The PDK used here is IHP SG13G2 with a modified .lib file: the timing, capacitance and power values were changed, while the .lef, .gds and wire RC files are unchanged. All results below are for the modified .lib, and differ from what the original PDK gives.

==> config.mk <==
export PLATFORM = ihp-sg13g2
export DESIGN_NAME = sram_bus_arbiter
export DESIGN_NICKNAME = d
export VERILOG_FILES = /design/src/rtl/sram_bus_arbiter_pkg.sv /design/src/rtl/sram_bus_arbiter.sv
export SDC_FILE = /design/constraint.sdc
export NUM_CORES = 1
export LEC_CHECK = 0
export ABC_AREA = 0
export ABC_CLOCK_PERIOD_IN_PS = 800
export BUFFER_PORTS_ARGS = -buffer_cell sg13g2_buf_2
export CAP_MARGIN = 20
export CORE_ASPECT_RATIO = 1.1
export CORE_MARGIN = 17
export CORE_UTILIZATION = 28
export CTS_BUF_LIST = sg13g2_buf_4
export CTS_CLUSTER_SIZE = 5
export DETAILED_ROUTE_END_ITERATION = 10
export LIB_FILES = /design/modified/sg13g2_stdcell_typ_1p20V_25C.lib
export MAX_ROUTING_LAYER = Metal4
export PLACE_DENSITY = 0.79
export SLEW_MARGIN = 20
export SYNTH_ARGS = -nofsm -noshare
export SYNTH_HDL_FRONTEND = slang
export SYNTH_SLANG_ARGS = --single-unit
==> constraint.sdc <==
create_clock -name clk -period 0.8 [get_ports clk]
set_clock_uncertainty 0.1 [all_clocks]
set_input_delay 0.04 -clock clk [delete_from_list [all_inputs] [get_ports clk]]
set_output_delay 0.04 -clock clk [all_outputs]
set_load 0.005 [all_outputs]
==> src/rtl/sram_bus_arbiter_pkg.sv <==
// sram_bus_arbiter_pkg: shared types for the two-master SRAM bus arbiter
package sram_bus_arbiter_pkg;
  typedef logic [31:0] word_t;
  typedef enum logic [1:0] {IDLE, HOLD, WAIT} arb_state_t;
  typedef enum logic {OWN_I, OWN_D} arb_owner_t;
  typedef struct packed {
    logic       req;
    logic       wr;
    logic [1:0] size;
    word_t      addr;
    word_t      wdata;
  } sram_req_t;
  localparam logic [1:0] SIZE_WORD = 2'd2;
endpackage

==> src/rtl/sram_bus_arbiter.sv <==
// sram_bus_arbiter: shares one SRAM-like bus between fetch and data masters, data priority with starvation bound
module sram_bus_arbiter
  import sram_bus_arbiter_pkg::*;
#(
  parameter int STARVE_LIMIT = 4
) (
  input  logic        clk,
  input  logic        resetn,
  input  logic        i_req,
  input  logic [31:0] i_addr,
  output logic        i_addr_ok,
  output logic        i_data_ok,
  output logic [31:0] i_rdata,
  input  logic        d_req,
  input  logic        d_wr,
  input  logic [1:0]  d_size,
  input  logic [31:0] d_addr,
  input  logic [31:0] d_wdata,
  output logic        d_addr_ok,
  output logic        d_data_ok,
  output logic [31:0] d_rdata,
  output logic        bus_req,
  output logic        bus_wr,
  output logic [1:0]  bus_size,
  output logic [31:0] bus_addr,
  output logic [31:0] bus_wdata,
  input  logic        bus_addr_ok,
  input  logic        bus_data_ok,
  input  logic [31:0] bus_rdata
);
  localparam int CW = $clog2(STARVE_LIMIT + 1);
  localparam logic [CW-1:0] LIM = CW'(STARVE_LIMIT);
  arb_state_t state, state_nxt;
  arb_owner_t owner, winner, sel;
  logic [CW-1:0] starve_cnt;
  logic active, hs, done;
  sram_req_t i_r, d_r, b_r;
  always_comb begin
    i_r = '{req: i_req, wr: 1'b0, size: SIZE_WORD, addr: i_addr, wdata: 32'd0};
    d_r = '{req: d_req, wr: d_wr, size: d_size, addr: d_addr, wdata: d_wdata};
    winner = (d_req && !(i_req && starve_cnt == LIM)) ? OWN_D : OWN_I;
    sel = (state == IDLE) ? winner : owner;
    active = resetn && ((state == IDLE) ? (i_req || d_req) : (state == HOLD));
    b_r = active ? ((sel == OWN_D) ? d_r : i_r) : '0;
    hs = active && bus_addr_ok;
    done = resetn && bus_data_ok && (state == WAIT || hs);
    state_nxt = (state == WAIT) ? (bus_data_ok ? IDLE : WAIT) :
                !active         ? state :
                !bus_addr_ok    ? HOLD :
                bus_data_ok     ? IDLE : WAIT;
  end
  assign bus_req   = b_r.req;
  assign bus_wr    = b_r.wr;
  assign bus_size  = b_r.size;
  assign bus_addr  = b_r.addr;
  assign bus_wdata = b_r.wdata;
  assign i_addr_ok = hs && sel == OWN_I;
  assign d_addr_ok = hs && sel == OWN_D;
  assign i_data_ok = done && sel == OWN_I;
  assign d_data_ok = done && sel == OWN_D;
  assign i_rdata   = bus_rdata;
  assign d_rdata   = bus_rdata;
  always_ff @(posedge clk or negedge resetn) begin
    if (!resetn) begin
      state <= IDLE;
      owner <= OWN_I;
    end else begin
      state <= state_nxt;
      if (state == IDLE && active) owner <= winner;
    end
  end
  always_ff @(posedge clk or negedge resetn) begin
    if (!resetn) starve_cnt <= '0;
    else if (hs && sel == OWN_I) starve_cnt <= '0;
    else if (hs && i_req) starve_cnt <= (starve_cnt == LIM) ? starve_cnt : starve_cnt + CW'(1);
    else if (state == IDLE && !i_req) starve_cnt <= '0;
  end
  always @(posedge clk) begin
    if (resetn && state == HOLD) assert ((owner == OWN_D) ? d_req : i_req);
  end
endmodule

==> ihp-sg13g2_excerpts/config.mk <==
# Excerpt of ihp-sg13g2/config.mk
# The design's config.mk overrides what is set with ?=.
export DONT_USE_CELLS += \
sg13g2_lgcp_1 \
sg13g2_sighold \
sg13g2_slgcp_1 \
sg13g2_dfrbp_2
export IO_PLACER_V ?= Metal2
export IO_PLACER_H ?= Metal3
export CORE_MARGIN ?= 17.5
export PLACE_DENSITY ?= 0.65
export MIN_ROUTING_LAYER    ?= Metal2
export MAX_ROUTING_LAYER    ?= Metal5
==> ihp-sg13g2_excerpts/tech.lef <==
# Excerpt of ihp-sg13g2/lef/sg13g2_tech.lef
LAYER Metal2
  TYPE ROUTING ;
  DIRECTION VERTICAL ;
  PITCH 0.48 ;
  WIDTH 0.20 ;
END Metal2
LAYER Metal3
  TYPE ROUTING ;
  DIRECTION HORIZONTAL ;
  PITCH 0.42 ;
  WIDTH 0.20 ;
END Metal3
LAYER Metal4
  TYPE ROUTING ;
  DIRECTION VERTICAL ;
  PITCH 0.48 ;
  WIDTH 0.20 ;
END Metal4
LAYER Metal5
  TYPE ROUTING ;
  DIRECTION HORIZONTAL ;
  PITCH 0.42 ;
  WIDTH 0.20 ;
END Metal5
# Excerpt of ihp-sg13g2/lef/sg13g2_stdcell.lef
SITE CoreSite
  CLASS CORE ;
  SIZE 0.48 BY 3.78 ;
END CoreSite
==> ihp-sg13g2_excerpts/setRC.tcl <==
# Excerpt of ihp-sg13g2/setRC.tcl
# Resistance in kohm and capacitance in pF, per um of wire. Final timing uses extracted values instead.
set_layer_rc -layer Metal2 -resistance 2.53519E-03 -capacitance 1.69121E-04
set_layer_rc -layer Metal3 -resistance 1.54329E-03 -capacitance 1.82832E-04
set_layer_rc -layer Metal4 -resistance 6.31424E-04 -capacitance 1.66454E-04
set_layer_rc -layer Metal5 -resistance 6.84051E-04 -capacitance 8.57431E-05
set_wire_rc -signal -resistance 2.07259E-03 -capacitance 1.73072E-04
set_wire_rc -clock -resistance 2.48603E-03 -capacitance 1.44812E-04
==> ihp-sg13g2_excerpts/modified/cells.lib <==
/* modified .lib: these are not the original PDK's values */
/* Excerpt of the modified library that the flow read. It holds, for a selection of cell families,
   the type with the most total area after synthesis (run 1). Some cells of the worst setup path
   after layout (run 1) are included. Delay tables are given for some arcs of that path, cut to the
   rows and columns near its slews and loads. Of an arc's conditions, only those that set its delay
   on the path are kept. The other tables are samples, cut to their first index points. Everything
   else is left out. */
/* /design/modified/sg13g2_stdcell_typ_1p20V_25C.lib (modified) */
library (sg13g2_stdcell_typ_1p20V_25C) {
  delay_model : table_lookup;
  capacitive_load_unit (1,pf);
  leakage_power_unit : "1pW";
  time_unit : "1ns";
  voltage_unit : "1V";
  nom_voltage : 1.2;
  power_lut_template (POWER_7x7ds1) {
    variable_1 : input_transition_time;
    variable_2 : total_output_net_capacitance;
  }
  lu_table_template (TIMING_DELAY_7x7ds1) {
    variable_1 : input_net_transition;
    variable_2 : total_output_net_capacitance;
  }
  cell (sg13g2_a21o_1) {
    area : 12.7008;
    pin (X) {
      direction : "output";
      function : "((A1*A2)+B1)";
      max_capacitance : 0.3;
      timing () {
        related_pin : "A2";
        timing_sense : positive_unate;
        timing_type : combinational;
        when : "!B1";
        cell_rise (TIMING_DELAY_7x7ds1) {
          index_1 ("0.0186, 0.0966, 0.174");
          index_2 ("0.001, 0.0234");
          values ( \
            "0.0728342, 0.133539", \
            "0.101403, 0.162473", \
            "0.122267, 0.184278" \
          );
        }
      }
    }
    pin (A1) {
      direction : "input";
      capacitance : 0.00239147;
      rise_capacitance : 0.00238478;
      fall_capacitance : 0.00239817;
    }
    pin (A2) {
      direction : "input";
      capacitance : 0.00247046;
      rise_capacitance : 0.00250922;
      fall_capacitance : 0.00243169;
    }
    pin (B1) {
      direction : "input";
      capacitance : 0.00231583;
      rise_capacitance : 0.00237244;
      fall_capacitance : 0.00225923;
    }
  }
  cell (sg13g2_a21oi_1) {
    area : 9.072;
    cell_leakage_power : 78.9891;
    pin (Y) {
      direction : "output";
      function : "!((A1*A2)+B1)";
      max_capacitance : 0.3;
      internal_power () {
        related_pin : "B1";
        rise_power (POWER_7x7ds1) {
          index_1 ("0.0186, 0.0966, 0.174");
          index_2 ("0.001, 0.0234, 0.039");
          values ( \
            "0.00324103, 0.00388768, 0.00382803", \
            "0.00315512, 0.00352801, 0.00359743", \
            "0.00337768, 0.00341738, 0.00350338" \
          );
        }
      }
    }
    pin (A1) {
      direction : "input";
      capacitance : 0.00265225;
      rise_capacitance : 0.00262761;
      fall_capacitance : 0.00267689;
    }
    pin (A2) {
      direction : "input";
      capacitance : 0.00268355;
      rise_capacitance : 0.00272432;
      fall_capacitance : 0.00264278;
    }
    pin (B1) {
      direction : "input";
      capacitance : 0.0025329;
      rise_capacitance : 0.00259494;
      fall_capacitance : 0.00247086;
    }
  }
  cell (sg13g2_and2_1) {
    area : 9.072;
    cell_leakage_power : 127.977;
    pin (X) {
      direction : "output";
      function : "(A*B)";
      max_capacitance : 0.3;
      timing () {
        related_pin : "A";
        timing_sense : positive_unate;
        timing_type : combinational;
        cell_rise (TIMING_DELAY_7x7ds1) {
          index_1 ("0.0186, 0.0966, 0.174");
          index_2 ("0.001, 0.0234, 0.039");
          values ( \
            "0.051712, 0.105364, 0.139452", \
            "0.07682, 0.131231, 0.16526", \
            "0.0932966, 0.148352, 0.182557" \
          );
        }
      }
    }
    pin (A) {
      direction : "input";
      capacitance : 0.00272054;
      rise_capacitance : 0.00272248;
      fall_capacitance : 0.00271859;
    }
    pin (B) {
      direction : "input";
      capacitance : 0.00271365;
      rise_capacitance : 0.00277077;
      fall_capacitance : 0.00265653;
    }
  }
  cell (sg13g2_buf_1) {
    area : 7.2576;
    cell_leakage_power : 97.079;
    pin (X) {
      direction : "output";
      function : "A";
      max_capacitance : 0.3;
      internal_power () {
        related_pin : "A";
        rise_power (POWER_7x7ds1) {
          index_1 ("0.0186, 0.0966, 0.174");
          index_2 ("0.001, 0.0234, 0.039");
          values ( \
            "0.00508583, 0.00545073, 0.00544136", \
            "0.00484431, 0.00514341, 0.00521176", \
            "0.00487813, 0.00509754, 0.00510521" \
          );
        }
      }
    }
    pin (A) {
      direction : "input";
      capacitance : 0.00199178;
      rise_capacitance : 0.0020176;
      fall_capacitance : 0.00196596;
    }
  }
  cell (sg13g2_buf_8) {
    area : 23.5872;
    pin (X) {
      direction : "output";
      function : "A";
      max_capacitance : 2.4;
      timing () {
        related_pin : "A";
        timing_sense : positive_unate;
        timing_type : combinational;
        cell_rise (TIMING_DELAY_7x7ds1) {
          index_1 ("0.0186, 0.0966");
          index_2 ("0.001, 0.1872, 0.312");
          values ( \
            "0.039668, 0.0913848, 0.12253", \
            "0.0665117, 0.119063, 0.150103" \
          );
        }
      }
    }
    pin (A) {
      direction : "input";
      capacitance : 0.00753789;
      rise_capacitance : 0.00766379;
      fall_capacitance : 0.00741199;
    }
  }
  cell (sg13g2_dfrbpq_1) {
    area : 48.9888;
    cell_leakage_power : 393.097;
    pin (Q) {
      direction : "output";
      function : "IQ";
      max_capacitance : 0.3;
    }
    pin (CLK) {
      direction : "input";
      capacitance : 0.00340671;
      rise_capacitance : 0.0036523;
      fall_capacitance : 0.00312018;
    }
    pin (D) {
      direction : "input";
      capacitance : 0.00174613;
      rise_capacitance : 0.00173372;
      fall_capacitance : 0.00175856;
    }
    pin (RESET_B) {
      direction : "input";
      capacitance : 0.00625659;
      rise_capacitance : 0.00626881;
      fall_capacitance : 0.00624641;
    }
    ff (IQ,IQN) {
      clear : "RESET_B'";
      clocked_on : "CLK";
      next_state : "D";
    }
  }
  cell (sg13g2_dfrbpq_2) {
    area : 50.8032;
    pin (Q) {
      direction : "output";
      function : "IQ";
      max_capacitance : 0.6;
      timing () {
        related_pin : "CLK";
        timing_sense : non_unate;
        timing_type : rising_edge;
        cell_fall (TIMING_DELAY_7x7ds1) {
          index_1 ("0.0186, 0.0966");
          index_2 ("0.001, 0.0468");
          values ( \
            "0.126765, 0.174168", \
            "0.155323, 0.202672" \
          );
        }
      }
    }
    pin (CLK) {
      direction : "input";
      capacitance : 0.00341824;
      rise_capacitance : 0.00366426;
      fall_capacitance : 0.00313122;
    }
    pin (D) {
      direction : "input";
      capacitance : 0.00175063;
      rise_capacitance : 0.0017384;
      fall_capacitance : 0.00176289;
    }
    pin (RESET_B) {
      direction : "input";
      capacitance : 0.00631079;
      rise_capacitance : 0.00632353;
      fall_capacitance : 0.00630017;
    }
    ff (IQ,IQN) {
      clear : "RESET_B'";
      clocked_on : "CLK";
      next_state : "D";
    }
  }
  cell (sg13g2_inv_1) {
    area : 5.4432;
    cell_leakage_power : 47.2524;
    pin (Y) {
      direction : "output";
      function : "!(A)";
      max_capacitance : 0.3;
      timing () {
        related_pin : "A";
        timing_sense : negative_unate;
        timing_type : combinational;
        cell_rise (TIMING_DELAY_7x7ds1) {
          index_1 ("0.0186, 0.0966, 0.174");
          index_2 ("0.001, 0.0234, 0.039");
          values ( \
            "0.0119275, 0.0492402, 0.0743195", \
            "0.0231034, 0.0738798, 0.0999584", \
            "0.0286864, 0.0933974, 0.122517" \
          );
        }
      }
    }
    pin (A) {
      direction : "input";
      capacitance : 0.00312552;
      rise_capacitance : 0.00318193;
      fall_capacitance : 0.00306912;
    }
  }
  cell (sg13g2_mux2_1) {
    area : 18.144;
    cell_leakage_power : 256.193;
    pin (X) {
      direction : "output";
      function : "(!S*A0)+(S*A1)";
      max_capacitance : 0.3;
      timing () {
        related_pin : "A0";
        timing_sense : positive_unate;
        timing_type : combinational;
        cell_rise (TIMING_DELAY_7x7ds1) {
          index_1 ("0.0186, 0.0966");
          index_2 ("0.001, 0.0234");
          values ( \
            "0.0653205, 0.123709", \
            "0.0946831, 0.153347" \
          );
        }
      }
    }
    pin (A0) {
      direction : "input";
      capacitance : 0.00225225;
      rise_capacitance : 0.00228664;
      fall_capacitance : 0.00221784;
    }
    pin (A1) {
      direction : "input";
      capacitance : 0.00233653;
      rise_capacitance : 0.00237079;
      fall_capacitance : 0.00230228;
    }
    pin (S) {
      direction : "input";
      capacitance : 0.00409075;
      rise_capacitance : 0.00412824;
      fall_capacitance : 0.00405326;
    }
  }
  cell (sg13g2_nand2_1) {
    area : 7.2576;
    cell_leakage_power : 102.369;
    pin (Y) {
      direction : "output";
      function : "!(A*B)";
      max_capacitance : 0.3;
      internal_power () {
        related_pin : "B";
        rise_power (POWER_7x7ds1) {
          index_1 ("0.0186, 0.0966");
          index_2 ("0.001, 0.0234, 0.039");
          values ( \
            "0.00270459, 0.00290915, 0.00287493", \
            "0.00249308, 0.00272041, 0.00272762" \
          );
        }
      }
    }
    pin (A) {
      direction : "input";
      capacitance : 0.00300137;
      rise_capacitance : 0.00304475;
      fall_capacitance : 0.00295799;
    }
    pin (B) {
      direction : "input";
      capacitance : 0.00309724;
      rise_capacitance : 0.00321987;
      fall_capacitance : 0.00297461;
    }
  }
  cell (sg13g2_nand2_2) {
    area : 10.8864;
    pin (Y) {
      direction : "output";
      function : "!(A*B)";
      max_capacitance : 0.6;
      timing () {
        related_pin : "A";
        timing_sense : negative_unate;
        timing_type : combinational;
        cell_fall (TIMING_DELAY_7x7ds1) {
          index_1 ("0.0186, 0.0966, 0.174");
          index_2 ("0.001, 0.0468");
          values ( \
            "0.0205417, 0.0950804", \
            "0.0360115, 0.125715", \
            "0.04474, 0.152324" \
          );
        }
      }
    }
    pin (A) {
      direction : "input";
      capacitance : 0.00581528;
      rise_capacitance : 0.00591159;
      fall_capacitance : 0.00571899;
    }
    pin (B) {
      direction : "input";
      capacitance : 0.00594166;
      rise_capacitance : 0.0061904;
      fall_capacitance : 0.00569291;
    }
  }
  cell (sg13g2_nor2_1) {
    area : 7.2576;
    cell_leakage_power : 58.0465;
    pin (Y) {
      direction : "output";
      function : "!(A+B)";
      max_capacitance : 0.3;
    }
    pin (A) {
      direction : "input";
      capacitance : 0.00249336;
      rise_capacitance : 0.00246999;
      fall_capacitance : 0.00251673;
    }
    pin (B) {
      direction : "input";
      capacitance : 0.00239363;
      rise_capacitance : 0.00245407;
      fall_capacitance : 0.00233318;
    }
  }
  cell (sg13g2_nor2_2) {
    area : 10.8864;
    pin (Y) {
      direction : "output";
      function : "!(A+B)";
      max_capacitance : 0.3;
      timing () {
        related_pin : "B";
        timing_sense : negative_unate;
        timing_type : combinational;
        cell_rise (TIMING_DELAY_7x7ds1) {
          index_1 ("0.0186, 0.0966");
          index_2 ("0.001, 0.0234, 0.039");
          values ( \
            "0.0257805, 0.0824333, 0.120329", \
            "0.0428155, 0.110591, 0.149338" \
          );
        }
      }
    }
    pin (A) {
      direction : "input";
      capacitance : 0.00475872;
      rise_capacitance : 0.00472123;
      fall_capacitance : 0.00479621;
    }
    pin (B) {
      direction : "input";
      capacitance : 0.00459554;
      rise_capacitance : 0.00471592;
      fall_capacitance : 0.00447516;
    }
  }
  cell (sg13g2_o21ai_1) {
    area : 9.072;
    cell_leakage_power : 167.165;
    pin (Y) {
      direction : "output";
      function : "!((A1+A2)*B1)";
      max_capacitance : 0.3;
      timing () {
        related_pin : "A1";
        timing_sense : negative_unate;
        timing_type : combinational;
        cell_rise (TIMING_DELAY_7x7ds1) {
          index_1 ("0.0186, 0.0966, 0.174");
          index_2 ("0.001, 0.0234, 0.039");
          values ( \
            "0.0594889, 0.199028, 0.294576", \
            "0.08486, 0.227868, 0.323668", \
            "0.101357, 0.252551, 0.348701" \
          );
        }
      }
    }
    pin (A1) {
      direction : "input";
      capacitance : 0.00374242;
      rise_capacitance : 0.00384524;
      fall_capacitance : 0.0036396;
    }
    pin (A2) {
      direction : "input";
      capacitance : 0.00370807;
      rise_capacitance : 0.00391557;
      fall_capacitance : 0.00350056;
    }
    pin (B1) {
      direction : "input";
      capacitance : 0.00356269;
      rise_capacitance : 0.00366258;
      fall_capacitance : 0.0034628;
    }
  }
  cell (sg13g2_or2_1) {
    area : 9.072;
    cell_leakage_power : 97.6607;
    pin (X) {
      direction : "output";
      function : "(A+B)";
      max_capacitance : 0.3;
      timing () {
        related_pin : "A";
        timing_sense : positive_unate;
        timing_type : combinational;
        cell_fall (TIMING_DELAY_7x7ds1) {
          index_1 ("0.0186, 0.0966");
          index_2 ("0.001, 0.0234, 0.039");
          values ( \
            "0.0649098, 0.110163, 0.135383", \
            "0.0854616, 0.131291, 0.156533" \
          );
        }
      }
    }
    pin (A) {
      direction : "input";
      capacitance : 0.00254281;
      rise_capacitance : 0.00253308;
      fall_capacitance : 0.00255254;
    }
    pin (B) {
      direction : "input";
      capacitance : 0.00236603;
      rise_capacitance : 0.00241943;
      fall_capacitance : 0.00231263;
    }
  }
}
Results with the modified .lib:
**Word-level counts from Yosys, hierarchy flattened**

Index checks and enable logic that the tools add are counted.

- Flip-flop bits (word level): 6
- Input bits: 137
- Output and inout bits: 136
- Word-level logic and storage cells: 43

- $add $sub $neg: 1
- Equal/unequal tests: 4
- Mux-type cells: 13
- Bitwise operators: 1
- Reductions and logical operators: 21

Operator list:

| kind | count |
|---|---|
| $mux 68 | 2 |
| $logic_and 1x1->1 | 13 |
| $mux 3 | 4 |
| $mux 2 | 4 |
| $add 3x1->3 const B | 1 |
| $eq 3x3->1 const B | 1 |
| $mux 1 | 3 |
| $ne 3x3->1 const B | 1 |
| $reduce_bool 3->1 | 1 |
| $eq 2x1->1 const B | 1 |
| $eq 2x2->1 const B | 1 |
| $logic_not 1->1 | 2 |
| $logic_not 2->1 | 1 |
| $logic_or 1x1->1 | 2 |
| $reduce_and 2->1 | 1 |
| $reduce_bool 2->1 | 1 |
| $not 1->1 | 1 |

**Longest topological paths before layout**

Gate-level depths: netlist (run 1).

- Word-level depth: 10
- Gate-level depth with buffers: 7
- Mapped depth without buffers: 5

**Least setup slack after synthesis (run 1)**

Ideal clock, no wire load.

- Kind: register -> output
- Start: register state[0]
- End: output bus_size[0]
- Data arrival time: 0.669 ns
- Data required time: 0.660 ns
- Path slack: -0.009 ns
- Stages on the path, launching flop included: 8
- Buffers on the path: 2
- Cell sequence: dfrbpq_1 -> or2_1 -> nor2_2 -> a21oi_1 -> buf_4 -> nor2_2 -> buf_8 -> and2_1

- Longest elaborated chain between the ends: 4
- Elaborated cells on any way between the ends: 7
- Those cells by class: 1 x eq/ne; 4 x mux; 2 x reduce/logical

Ends and longest elaborated chain:

| what | line | RTL |
|---|---|---|
| from (decl) | sram_bus_arbiter.sv:33 | `arb_state_t state, state_nxt;` |
| from (signal assigned) | sram_bus_arbiter.sv:68 | `state <= state_nxt;` |
| $logic_not 2->1 or $eq 2x1->1 (tied branches) | - |  |
| $mux 1, on equally long branches | sram_bus_arbiter.sv:42, sram_bus_arbiter.sv:43 |  |
| $mux 68 or $logic_and 1x1->1 (tied branches) | sram_bus_arbiter.sv:44, sram_bus_arbiter.sv:43 |  |
| $mux 68 (*) | sram_bus_arbiter.sv:44 | `b_r = active ? ((sel == OWN_D) ? d_r : i_r) : '0;` |
| to (decl) | sram_bus_arbiter.sv:24 | `output logic [1:0] bus_size,` |

Every way passes the cells marked *; elsewhere a longest branch is shown, timed or not.

**Worst setup path in the final report (run 1)**

- Start: register state[0]
- End: output bus_addr[31]

- Longest elaborated chain between the ends: 4
- Elaborated cells on any way between the ends: 7
- Those cells by class: 1 x eq/ne; 4 x mux; 2 x reduce/logical

Ends and longest elaborated chain:

| what | line | RTL |
|---|---|---|
| $logic_not 2->1 or $eq 2x1->1 (tied branches) | - |  |
| $mux 1, on equally long branches | sram_bus_arbiter.sv:42, sram_bus_arbiter.sv:43 |  |
| $mux 68 or $logic_and 1x1->1 (tied branches) | sram_bus_arbiter.sv:44, sram_bus_arbiter.sv:43 |  |
| $mux 68 (*) | sram_bus_arbiter.sv:44 |  |
| to (decl) | sram_bus_arbiter.sv:25 | `output logic [31:0] bus_addr,` |

Marks and branches as above.

**Use of the excerpt's cells after synthesis (run 1)**

Instances and area:

| cell type | count | area of all instances (um^2) |
|---|---|---|
| nand2_1 | 69 | 500.8 |
| buf_1 | 68 | 493.5 |
| a21oi_1 | 37 | 335.7 |
| and2_1 | 35 | 317.5 |
| dfrbpq_1 | 6 | 293.9 |
| buf_8 | 3 | 70.8 |
| a21o_1 | 4 | 50.8 |
| nor2_1 | 7 | 50.8 |
| o21ai_1 | 5 | 45.4 |
| inv_1 | 7 | 38.1 |
| mux2_1 | 2 | 36.3 |
| nor2_2 | 2 | 21.8 |
| or2_1 | 2 | 18.1 |
| other types (10) | 23 | 241.3 |
| total | 270 | 2514.7 |

**Slew, load and delay along the final worst setup path (run 1)**

With extracted wires. A load is pins plus wire; the timer also models wire resistance, so a delay can differ from the table's value at that load.

- Kind: register -> output
- Clock arrival at the launching flip-flop: 0.1107 ns

Arcs:

| cell type | arc | edges | wire delay to the input (ns) | input transition (ns) | output load (pF) | arc delay (ns) | arrival at the output (ns) |
|---|---|---|---|---|---|---|---|
| dfrbpq_2 | CLK to Q | rise to fall | 0.0000 | 0.0241 | 0.0145 | 0.1428 | 0.2535 |
| or2_1 | A to X | fall to fall | 0.0001 | 0.0268 | 0.0079 | 0.0810 | 0.3346 |
| nor2_2 | B to Y | fall to rise | 0.0001 | 0.0285 | 0.0105 | 0.0526 | 0.3873 |
| buf_2 | A to X | rise to rise | 0.0001 | 0.0501 | 0.0078 | 0.0580 | 0.4454 |
| a21o_1 | A2 to X | rise to rise | 0.0000 | 0.0204 | 0.0136 | 0.1075 | 0.5529 |
| buf_2 | A to X | rise to rise | 0.0001 | 0.0578 | 0.0193 | 0.0730 | 0.6261 |
| buf_8 | A to X | rise to rise | 0.0003 | 0.0356 | 0.0593 | 0.0613 | 0.6877 |
| nand2_2 | A to Y | rise to fall | 0.0010 | 0.0297 | 0.0073 | 0.0333 | 0.7220 |
| a21oi_2 | A1 to Y | fall to rise | 0.0001 | 0.0259 | 0.0101 | 0.0620 | 0.7840 |
| buf_2 | A to X | rise to rise | 0.0002 | 0.0603 | 0.0076 | 0.0612 | 0.8453 |

- Data arrival time: 0.8454 ns
- Data required time: 0.6600 ns
- Path slack: -0.1854 ns

Results with the modified .lib:
==> run_results.csv, run 1 <==
group,metric,value,unit
run_status,status,"finished with violations",
run_status,violations,"setup timing",
worst_setup_path,critPathRequiredTime,0.66,ns
drt,drt_iter0_drc,170,
yosys,synthTopCellsByArea,"nand2_1 20%, buf_1 20%, a21oi_1 13%, and2_1 13%, dfrbpq_1 12%",
worst_setup_path,path_depth,9,
worst_setup_path,endpoint_kind,"primary output",
floorplan,core_area,8480,um2
grt,grt_pass1_wl,18800,um
drt,vias,2412,
power_and_ir_drop,power_frac_clock,4.0,%
timing,rsz0062_at_grt,"true",
timing,fin_ws,-0.185,ns
floorplan,rows,25,
worst_setup_path,criticalPathCategory,"register to primary output",
grt,grt_antenna_before_repair,0,
power_and_ir_drop,p_sw_share,38.1,%
drt,ant_nets,0,
timing,max_freq,1010,MHz
grt,top_usage_layer,"Metal2",
timing,period_share,123,%
grt,use_metal4,0.553,%
power_and_ir_drop,p_switching,2040,uW
timing,hold_viol_final,0,
drt,drc,0,
yosys,yosysTopAreaCellShare,19.9,%
yosys,synthTopCellsByCount,"69 x nand2_1, 68 x buf_1, 37 x a21oi_1",
yosys,syn-instance-count,270,
timing,drv_fanout,0,
power_and_ir_drop,intPower,3310,uW
worst_setup_path,crit_path_cell_trace,"or2_1 -> nor2_2 -> buf_2 -> a21o_1 -> buf_2 -> buf_8 -> nand2_2 -> a21oi_2 -> buf_2",
drt,drt_wl_total,13200,um
yosys,synth.most_common_cell,"nand2_1",
timing,setup_viol,74,
clock_tree,insertion_delay,0.11,ns
timing,fin_setup_tns,-10.14,ns
final_layout,n_antenna_cell,0,
final_layout,nets,615,
worst_setup_path,start_kind,"register",
power_and_ir_drop,powerDensity,950,nW/um2
timing,slew-limit-headroom,93.7,%
yosys,syn_avg_cell_area,9.31,um2
floorplan,io_pins,273,
grt,grt_max_degree,9,
drt,wl_per_cell,27.7,um
place,dp_hpwl,9040,um
clock_tree,htreeDepth,1,
job,cap_viol_max_count,0,
final_layout,fillers,423,
worst_setup_path,path_delay_family,"buffers and inverters",
timing,fin_crit,0.985,ns
clock_tree,cts_buffers,3,
grt,use_metal3,14.8,%
clock_tree,cts_root_buffer,"buf_4",
timing,worst_slew_pin_slew,0.159,ns
drt,viasPerCell,5.06,
worst_setup_path,timing.rr.end,"starve_cnt[2]$_DFFE_PN0P_",
worst_setup_path,path_max_fanout,8,
worst_setup_path,arrival,0.85,ns
yosys,syn-num-nets,407,
floorplan,die-area,16600,um2
floorplan,die_w,124,um
clock_tree,clk_pin_slew_worst_paths,0.02,ns
timing,slew_viol_final,0,
worst_setup_path,reg2reg_slack,-0.11,ns
place,post_dp_cell_area,4080,um2
yosys,ys_seq_area_share,11.7,%
place,gp_congestion,0.782,
yosys,ys_warn_count,1,
floorplan,nWellTaps,0,
floorplan,start_util,29.6,%
worst_setup_path,critPathSlowestCell,"dfrbpq_2",
clock_tree,cts_sinks,6,
worst_setup_path,cpMostUsedCell,"buf_2",
yosys,synth_ff_type,"dfrbpq_1",
final_layout,final_area,5630,um2
final_layout,areaGrowthSynthToFinish,124,%
power_and_ir_drop,p_total,5340,uW
grt,grt_use_total,14.2,%
min_path,min_path_type,"primary input to async pin",
power_and_ir_drop,pwr-share-comb,85.1,%
yosys,yosysTopAreaCell,"nand2_1",
worst_setup_path,reg2regPathDepth,8,
timing,holdWs,0.0612,ns
grt,grt_pass1_vias,2473,
final_layout,finish.utilization,66.3,%
grt,grt_overflow,0,
drt,dr.pass1.iters,4,
power_and_ir_drop,seqPwrFrac,10.9,%
clock_tree,clk_path_buf_depth,2,
place,io_buffers,176,
final_layout,drive_gt1_share,67.9,%
grt,use_metal2,27.2,%
floorplan,die_h,133,um
yosys,synth_cell_types,23,
yosys,ys_seq_elements,6,
worst_setup_path,rr_startpoint,"state[1]$_DFFE_PN0P_",
power_and_ir_drop,p_leak,0.218,uW
worst_setup_path,cpPeakStageDelay,0.14,ns
yosys,synth_area,2510,um2
worst_setup_path,path_buf_inv,4,
clock_tree,cts_tree,"done",
power_and_ir_drop,worst_ir_drop_vdd,19.3,mV
per-layer routing:
layer	vias to the layer above	routed length (um)
Metal1	1217	-
Metal2	1113	7290
Metal3	82	5470
Metal4	0	458
Metal5	-	0
repair_timing:
| action | 4_1_cts | 5_1_grt |
|---|---|---|
| resized for setup | 99 | 43 |
| hold buffers | 35 | 0 |
| pin swaps | 82 | 29 |
| setup buffers | 15 | 11 |
| setup endpoints to repair | 74 | 75 |
| endpoints found under the hold margin | 67 | 0 |
sequential cells by signal, summed over array words and instances, names as in the netlist:
register    count
owner           1
starve_cnt      3
state           2
layout by cell type, fill, tap and decap left out, types with 3 or more instances in the layout:
master,n
a21o_1,4
buf_4,5
buf_1,33
buf_2,188
nand2_1,13
nand2_2,56
buf_8,17
dfrbpq_2,4
nand3_1,3
a221oi_1,3
o21ai_1,5
nor2_2,8
inv_1,8
a21oi_2,36
and2_1,35
buf_16,7
dlygate4sd3_1,35
cell families after synthesis:
| kind of cell | share of synthesized area, % |
|---|---|
| compound gates | 19.3 |
| buf+inv | 27.1 |
| flops | 11.7 |
| mux | 1.44 |
| simple gates | 40.5 |
worst register-to-register path: stages (launching register included):
cell and delay, ns:
dfrbpq_2 0.14, buf_1 0.05, nor2b_2 0.06, nand3b_1 0.08
buf_1 0.06, a221oi_1 0.11, nor2_2 0.07, buf_2 0.06
a21o_1 0.09
area by class of cell:
class,instances,area (um2),share of cell area (%)
multi-input cells,178,1970,35.1
clock buffers,3,43.5,0.774
clock inverters,1,5.44,0.0967
flip-flops and latches,6,301,5.35
inverters,7,38.1,0.677
repair buffers,282,3260,58.0
metrics by stage:
| stage | instances | setup WS (ns) |
|---|---|---|
| 6_report | 477 | -0.185 |
| 5_1_grt | 477 | -0.239 |
| 4_1_cts | 476 | -0.173 |
| 3_5_place_dp | 423 | -0.0862 |
| 3_3_place_gp | 423 | -0.0511 |
| 2_1_floorplan | 270 | 0.00813 |
power by group through the flow:
stage               registers [uW]  clock network, uW  logic [uW]
finish                         582                212        4550
global route                   590                235        4870
CTS                            576                219        3990
detailed placement             575                  0        2950
global placement               571                  0        2900
floorplan                      591                  0        1470
worst max path at each step:
stage	slack (ns)	to	startpoint
2_1_floorplan	0.008	bus_size[0]	state[0]$_DFFE_PN0P_
3_3_place_gp	-0.05	bus_wdata[9]	state[0]$_DFFE_PN0P_
3_5_place_dp	-0.09	bus_wdata[12]	state[0]$_DFFE_PN0P_
4_1_cts	-0.17	bus_wdata[12]	starve_cnt[1]$_DFFE_PN0P_
5_1_grt	-0.24	bus_addr[31]	state[0]$_DFFE_PN0P_
6_report	-0.19	bus_addr[31]	state[0]$_DFFE_PN0P_
Note: power is estimated with default switching activity, not from simulation.
==> inputs of run 2 (changes only) <==
- REMOVE_ABC_BUFFERS: not set -> 1
Results with the modified .lib:
==> run_results.csv, run 2 (same netlist as run 1, synthesis figures left out) <==
group,metric,value,unit
floorplan,rows,25,
final_layout,regMostFlops,"starve_cnt",
floorplan,die_w,124,um
drt,drt_iter0_drc,194,
final_layout,layout_commonest_cell,"buf_2",
worst_setup_path,path_buf_inv,5,
run_status,status,"finished with violations",
floorplan,nWellTaps,0,
clock_tree,insertion_delay,0.11,ns
floorplan,start_util,29.6,%
grt,grt_overflow,0,
timing,slew_viol_final,0,
final_layout,largest_reg_flops,3,
clock_tree,cts_root_buffer,"buf_4",
timing,fin_crit,1.03,ns
power_and_ir_drop,worst_ir_drop_vdd,21.6,mV
place,post_dp_cell_area,3970,um2
timing,worst_slew_pin_slew,0.148,ns
min_path,min_path_type,"primary input to async pin",
timing,holdWs,0.0414,ns
power_and_ir_drop,p_leak,0.224,uW
place,dp_hpwl,11600,um
floorplan,io_pins,273,
drt,viasPerCell,5.72,
floorplan,die-area,16600,um2
final_layout,final_area,5450,um2
final_layout,final_cell_mix,"188 x buf_2, 37 x buf_1, 36 x nand2_1, 35 x and2_1, 35 x dlygate4sd3_1",
drt,ant_nets,0,
worst_setup_path,arrival,0.89,ns
worst_setup_path,cpPeakStageDelay,0.14,ns
grt,grt_pass1_vias,2631,
drt,drt_wl_total,18300,um
final_layout,nets,615,
final_layout,largestRegisters,"starve_cnt: 3 flops, state: 2 flops, owner: 1 flops",
final_layout,drive_gt1_share,62.0,%
place,gp_congestion,0.865,
timing,drv_fanout,0,
grt,top_usage_layer,"Metal2",
timing,slew-limit-headroom,94.1,%
grt,use_metal4,0.495,%
grt,grt_antenna_before_repair,0,
timing,rsz0062_at_grt,"true",
timing,fin_ws,-0.226,ns
timing,period_share,128,%
final_layout,areaGrowthSynthToFinish,117,%
clock_tree,cts_sinks,6,
worst_setup_path,path_max_fanout,8,
clock_tree,htreeDepth,1,
clock_tree,clk_pin_slew_worst_paths,0.02,ns
drt,wl_per_cell,38.5,um
power_and_ir_drop,powerDensity,940,nW/um2
timing,max_freq,974,MHz
run_status,violations,"setup timing",
timing,hold_viol_final,0,
worst_setup_path,path_delay_family,"buffers and inverters",
drt,vias,2724,
worst_setup_path,start_kind,"register",
clock_tree,cts_tree,"done",
grt,grt_pass1_wl,23300,um
floorplan,die_h,133,um
job,cap_viol_max_count,0,
worst_setup_path,critPathRequiredTime,0.66,ns
grt,grt_use_total,19.2,%
clock_tree,cts_buffers,3,
worst_setup_path,endpoint_kind,"primary output",
clock_tree,clk_path_buf_depth,2,
place,io_buffers,176,
drt,drc,0,
final_layout,n_antenna_cell,0,
timing,setup_viol,74,
grt,grt_max_degree,9,
worst_setup_path,criticalPathCategory,"register to primary output",
grt,use_metal3,23.1,%
floorplan,core_area,8480,um2
worst_setup_path,crit_path_cell_trace,"buf_1 -> or2_1 -> nor2_2 -> a21oi_2 -> nor2_2 -> buf_8 -> buf_16 -> buf_16 -> and2_1 -> buf_2",
drt,dr.pass1.iters,4,
worst_setup_path,critPathSlowestCell,"dfrbpq_2",
grt,use_metal2,32.6,%
-- run 2: through the flow --
step	std cells	setup slack, ns	TNS (ns)	power (uW)	utilization, %
finish	476	-0.226	-13.29	5120	64.2
global route	476	-0.299	-18.09	5390	64.2
CTS	467	-0.175	-10.59	4360	59.7
detailed placement	411	-0.0990	-3.89	3330	46.8
global placement	411	-0.0813	-2.89	3270	46.8
floorplan	191	-0.733	-40.36	1810	-
-- run 2: power by group --
group	switching [uW]	total, uW	internal, uW
clock network	88.2	210	122
registers	37.2	586	549
logic	1960	4330	2370
-- run 2: area by class of cell --
| type | instances | area, um2 |
|---|---|---|
| clock buffers | 3 | 43.5 |
| fillers | 429 | 3030 |
| inverters | 7 | 38.1 |
| multi-input cells | 178 | 1880 |
| flip-flops and latches | 6 | 301 |
| repair buffers | 282 | 3190 |
-- run 2: what timing repair did --
| action | 4_1_cts | 5_1_grt |
|---|---|---|
| setup endpoints to repair | 74 | 76 |
| endpoints found under the hold margin | 67 | 0 |
| pin swaps | 35 | 77 |
| gates resized for setup | 69 | 50 |
| setup buffers | 29 | 21 |
| hold buffers | 35 | 0 |
-- run 2: routing by layer --
| metal | wire length (um) | share of wire (%) | vias to the layer above |
|---|---|---|---|
| Metal1 | - | - | 1219 |
| Metal5 | 0 | 0 | - |
| Metal2 | 8640 | 47 | 1332 |
| Metal4 | 1120 | 6.1 | 0 |
| Metal3 | 8590 | 47 | 173 |
-- run 2: final timing paths --
check	start	depth (start not counted)	slack, ns	endpoint
min in group clk	bus_addr_ok	4	0.07	starve_cnt[1]$_DFFE_PN0P_
worst min-delay path	resetn	2	0.04	starve_cnt[0]$_DFFE_PN0P_
worst max register to register	state[1]$_DFFE_PN0P_	8	-0.04	starve_cnt[1]$_DFFE_PN0P_
max in group asynchronous	resetn	2	0.51	owner$_DFFE_PN0P_
worst min register to register	state[0]$_DFFE_PN0P_	3	0.20	state[0]$_DFFE_PN0P_
worst max-delay path	state[0]$_DFFE_PN0P_	10	-0.23	bus_wdata[11]
-- run 2: worst reg2reg max path: cells and delay by family (launching register included) --
kind                   cells  stage delay (ns)
and+or+nand+nor            3             0.19
AOI/OAI and AO/OA          2             0.16
buffers and inverters      3             0.15
DFF                        1             0.14
==> inputs of run 3 (changes only) <==
- ABC_CLOCK_PERIOD_IN_PS: 800 -> 950
- CORE_UTILIZATION: 28 -> 31
- PLACE_DENSITY: 0.79 -> 0.83
- clock period: 0.8 -> 0.95 ns (I/O delays scaled with it)
Results with the modified .lib:
==> run_results.csv, run 3 (same netlist as run 1, synthesis figures left out) <==
group,metric,value,unit
run_status,status,"finished with violations",
run_status,violations,"setup timing",
final_layout,areaGrowthSynthToFinish,116,%
final_layout,n_antenna_cell,0,
final_layout,final_cell_mix,"187 x buf_2, 38 x nand2_2, 36 x dlygate4sd3_1, 35 x and2_1, 31 x nand2_1",
floorplan,rows,24,
timing,worst_slew_pin_slew,0.138,ns
drt,drt_wl_total,18600,um
grt,grt_pass1_wl,23400,um
clock_tree,cts_tree,"done",
place,preCtsSetupSlack,0.00949,ns
timing,fin_ws,-0.0730,ns
timing,slew-limit-headroom,94.5,%
place,gp_congestion,0.859,
timing,fin_crit,1.02,ns
place,dp.cells,402,
timing,period_share,108,%
worst_setup_path,endpoint_kind,"primary output",
final_layout,drive_gt1_share,62.9,%
timing,slew_viol_final,0,
place,dp_hpwl,11300,um
final_layout,regMostFlops,"starve_cnt",
final_layout,largestRegisters,"starve_cnt: 3 flops, state: 2 flops, owner: 1 flops",
floorplan,die-area,15400,um2
place,io_buffers,176,
worst_setup_path,reg2regPathDepth,8,
final_layout,layout_commonest_cell,"buf_2",
floorplan,die_w,120,um
power_and_ir_drop,powerDensity,821,nW/um2
drt,ant_nets,0,
drt,dr.pass1.iters,5,
timing,rsz0062_at_grt,"true",
floorplan,core_area,7750,um2
final_layout,finish.utilization,69.9,%
drt,wl_per_cell,39.9,um
grt,grt_antenna_before_repair,0,
grt,grt_overflow,0,
clock_tree,insertion_delay,0.11,ns
final_layout,regArea,299,um2
timing,drv_fanout,0,
grt,grt_use_total,20.7,%
clock_tree,clk_path_buf_depth,2,
timing,holdWs,0.0848,ns
grt,grt_pass1_vias,2542,
worst_setup_path,reg2reg_slack,0.07,ns
timing,hold_viol_final,0,
clock_tree,cts_buffers,3,
floorplan,nWellTaps,0,
final_layout,multiInputGateArea,1850,um2
job,cap_viol_max_count,0,
min_path,min_path_type,"primary input to register",
final_layout,stdcell_count,466,
worst_setup_path,critPathRequiredTime,0.80,ns
timing,max_freq,978,MHz
place,post_dp_cell_area,3790,um2
clock_tree,clk_pin_slew_worst_paths,0.02,ns
floorplan,start_util,32.4,%
clock_tree,htreeDepth,1,
drt,vias,2770,
clock_tree,cts_sinks,6,
final_layout,final_area,5420,um2
min_path,worstHoldPathCells,4,
grt,grt_max_degree,9,
final_layout,nets,605,
power_and_ir_drop,p_leak,0.193,uW
floorplan,io_pins,273,
worst_setup_path,criticalPathCategory,"register to primary output",
drt,drc,0,
final_layout,fillers,338,
floorplan,die_h,128,um
worst_setup_path,arrival,0.88,ns
worst_setup_path,path_max_fanout,5,
clock_tree,cts_root_buffer,"buf_4",
drt,drt_iter0_drc,259,
worst_setup_path,start_kind,"register",
timing,setup_viol,69,
power_and_ir_drop,worst_ir_drop_vdd,16.7,mV
final_layout,largest_reg_flops,3,
drt,viasPerCell,5.94,
## run 3: changes by cell type in the layout (fill, tap and decap cells not counted), sizes merged
cell | before | now
buf | 250 | 239
dlygate4sd3 | 35 | 36
## run 3: worst paths after layout
kind                                       from                         to
min reg2reg                   owner$_DFFE_PN0P_          owner$_DFFE_PN0P_
min in group asynchronous                resetn  starve_cnt[2]$_DFFE_PN0P_
max in group asynchronous                resetn       state[1]$_DFFE_PN0P_
max reg2reg                state[1]$_DFFE_PN0P_  starve_cnt[2]$_DFFE_PN0P_
max                        state[1]$_DFFE_PN0P_               bus_wdata[9]
min                                      resetn  starve_cnt[2]$_DFFE_PN0P_
## run 3: worst max-delay path: stages, from the launching register on
cell and delay (ns):
dfrbpq_2 0.14, or2_1 0.08, nor2_2 0.07, a21oi_2 0.10, nor2_2 0.10, buf_8 0.08
buf_8 0.05, and2_1 0.08, buf_2 0.06
## run 3: what timing repair did
action,CTS,global route
hold buffers,36,0
endpoints found under the hold margin,69,0
endpoints found under the setup margin,65,74
pin swaps,33,65
setup buffers,26,6
gates resized for setup,59,70
## run 3: area by class of cell
cell class | instances | share of cell area, %
clock buffer | 3 | 0.803
inverter | 7 | 0.703
multi-input combinational | 178 | 34.2
sequential | 6 | 5.52
timing repair buffer | 272 | 58.8
## run 3: through the flow
stage               TNS (ns)  total power, uW
global route           -6.21             4680
detailed placement         0             2590
CTS                    -1.02             3680
floorplan             -30.25             1520
finish                 -2.54             4450
global placement           0             2540
## run 3: layer usage
layer / global-route usage, % / wire length [um]
Metal4: 0.0623 / 1280
Metal5: - / 0
Metal3: 25.0 / 8810
Metal2: 35.6 / 8530
## run 3: power breakdown
part	switching [uW]	internal, uW	total (uW)
Sequential	36.0	464	500
Combinational	1680	2090	3770
Clock	73.1	103	176
Total	1790	2660	4450
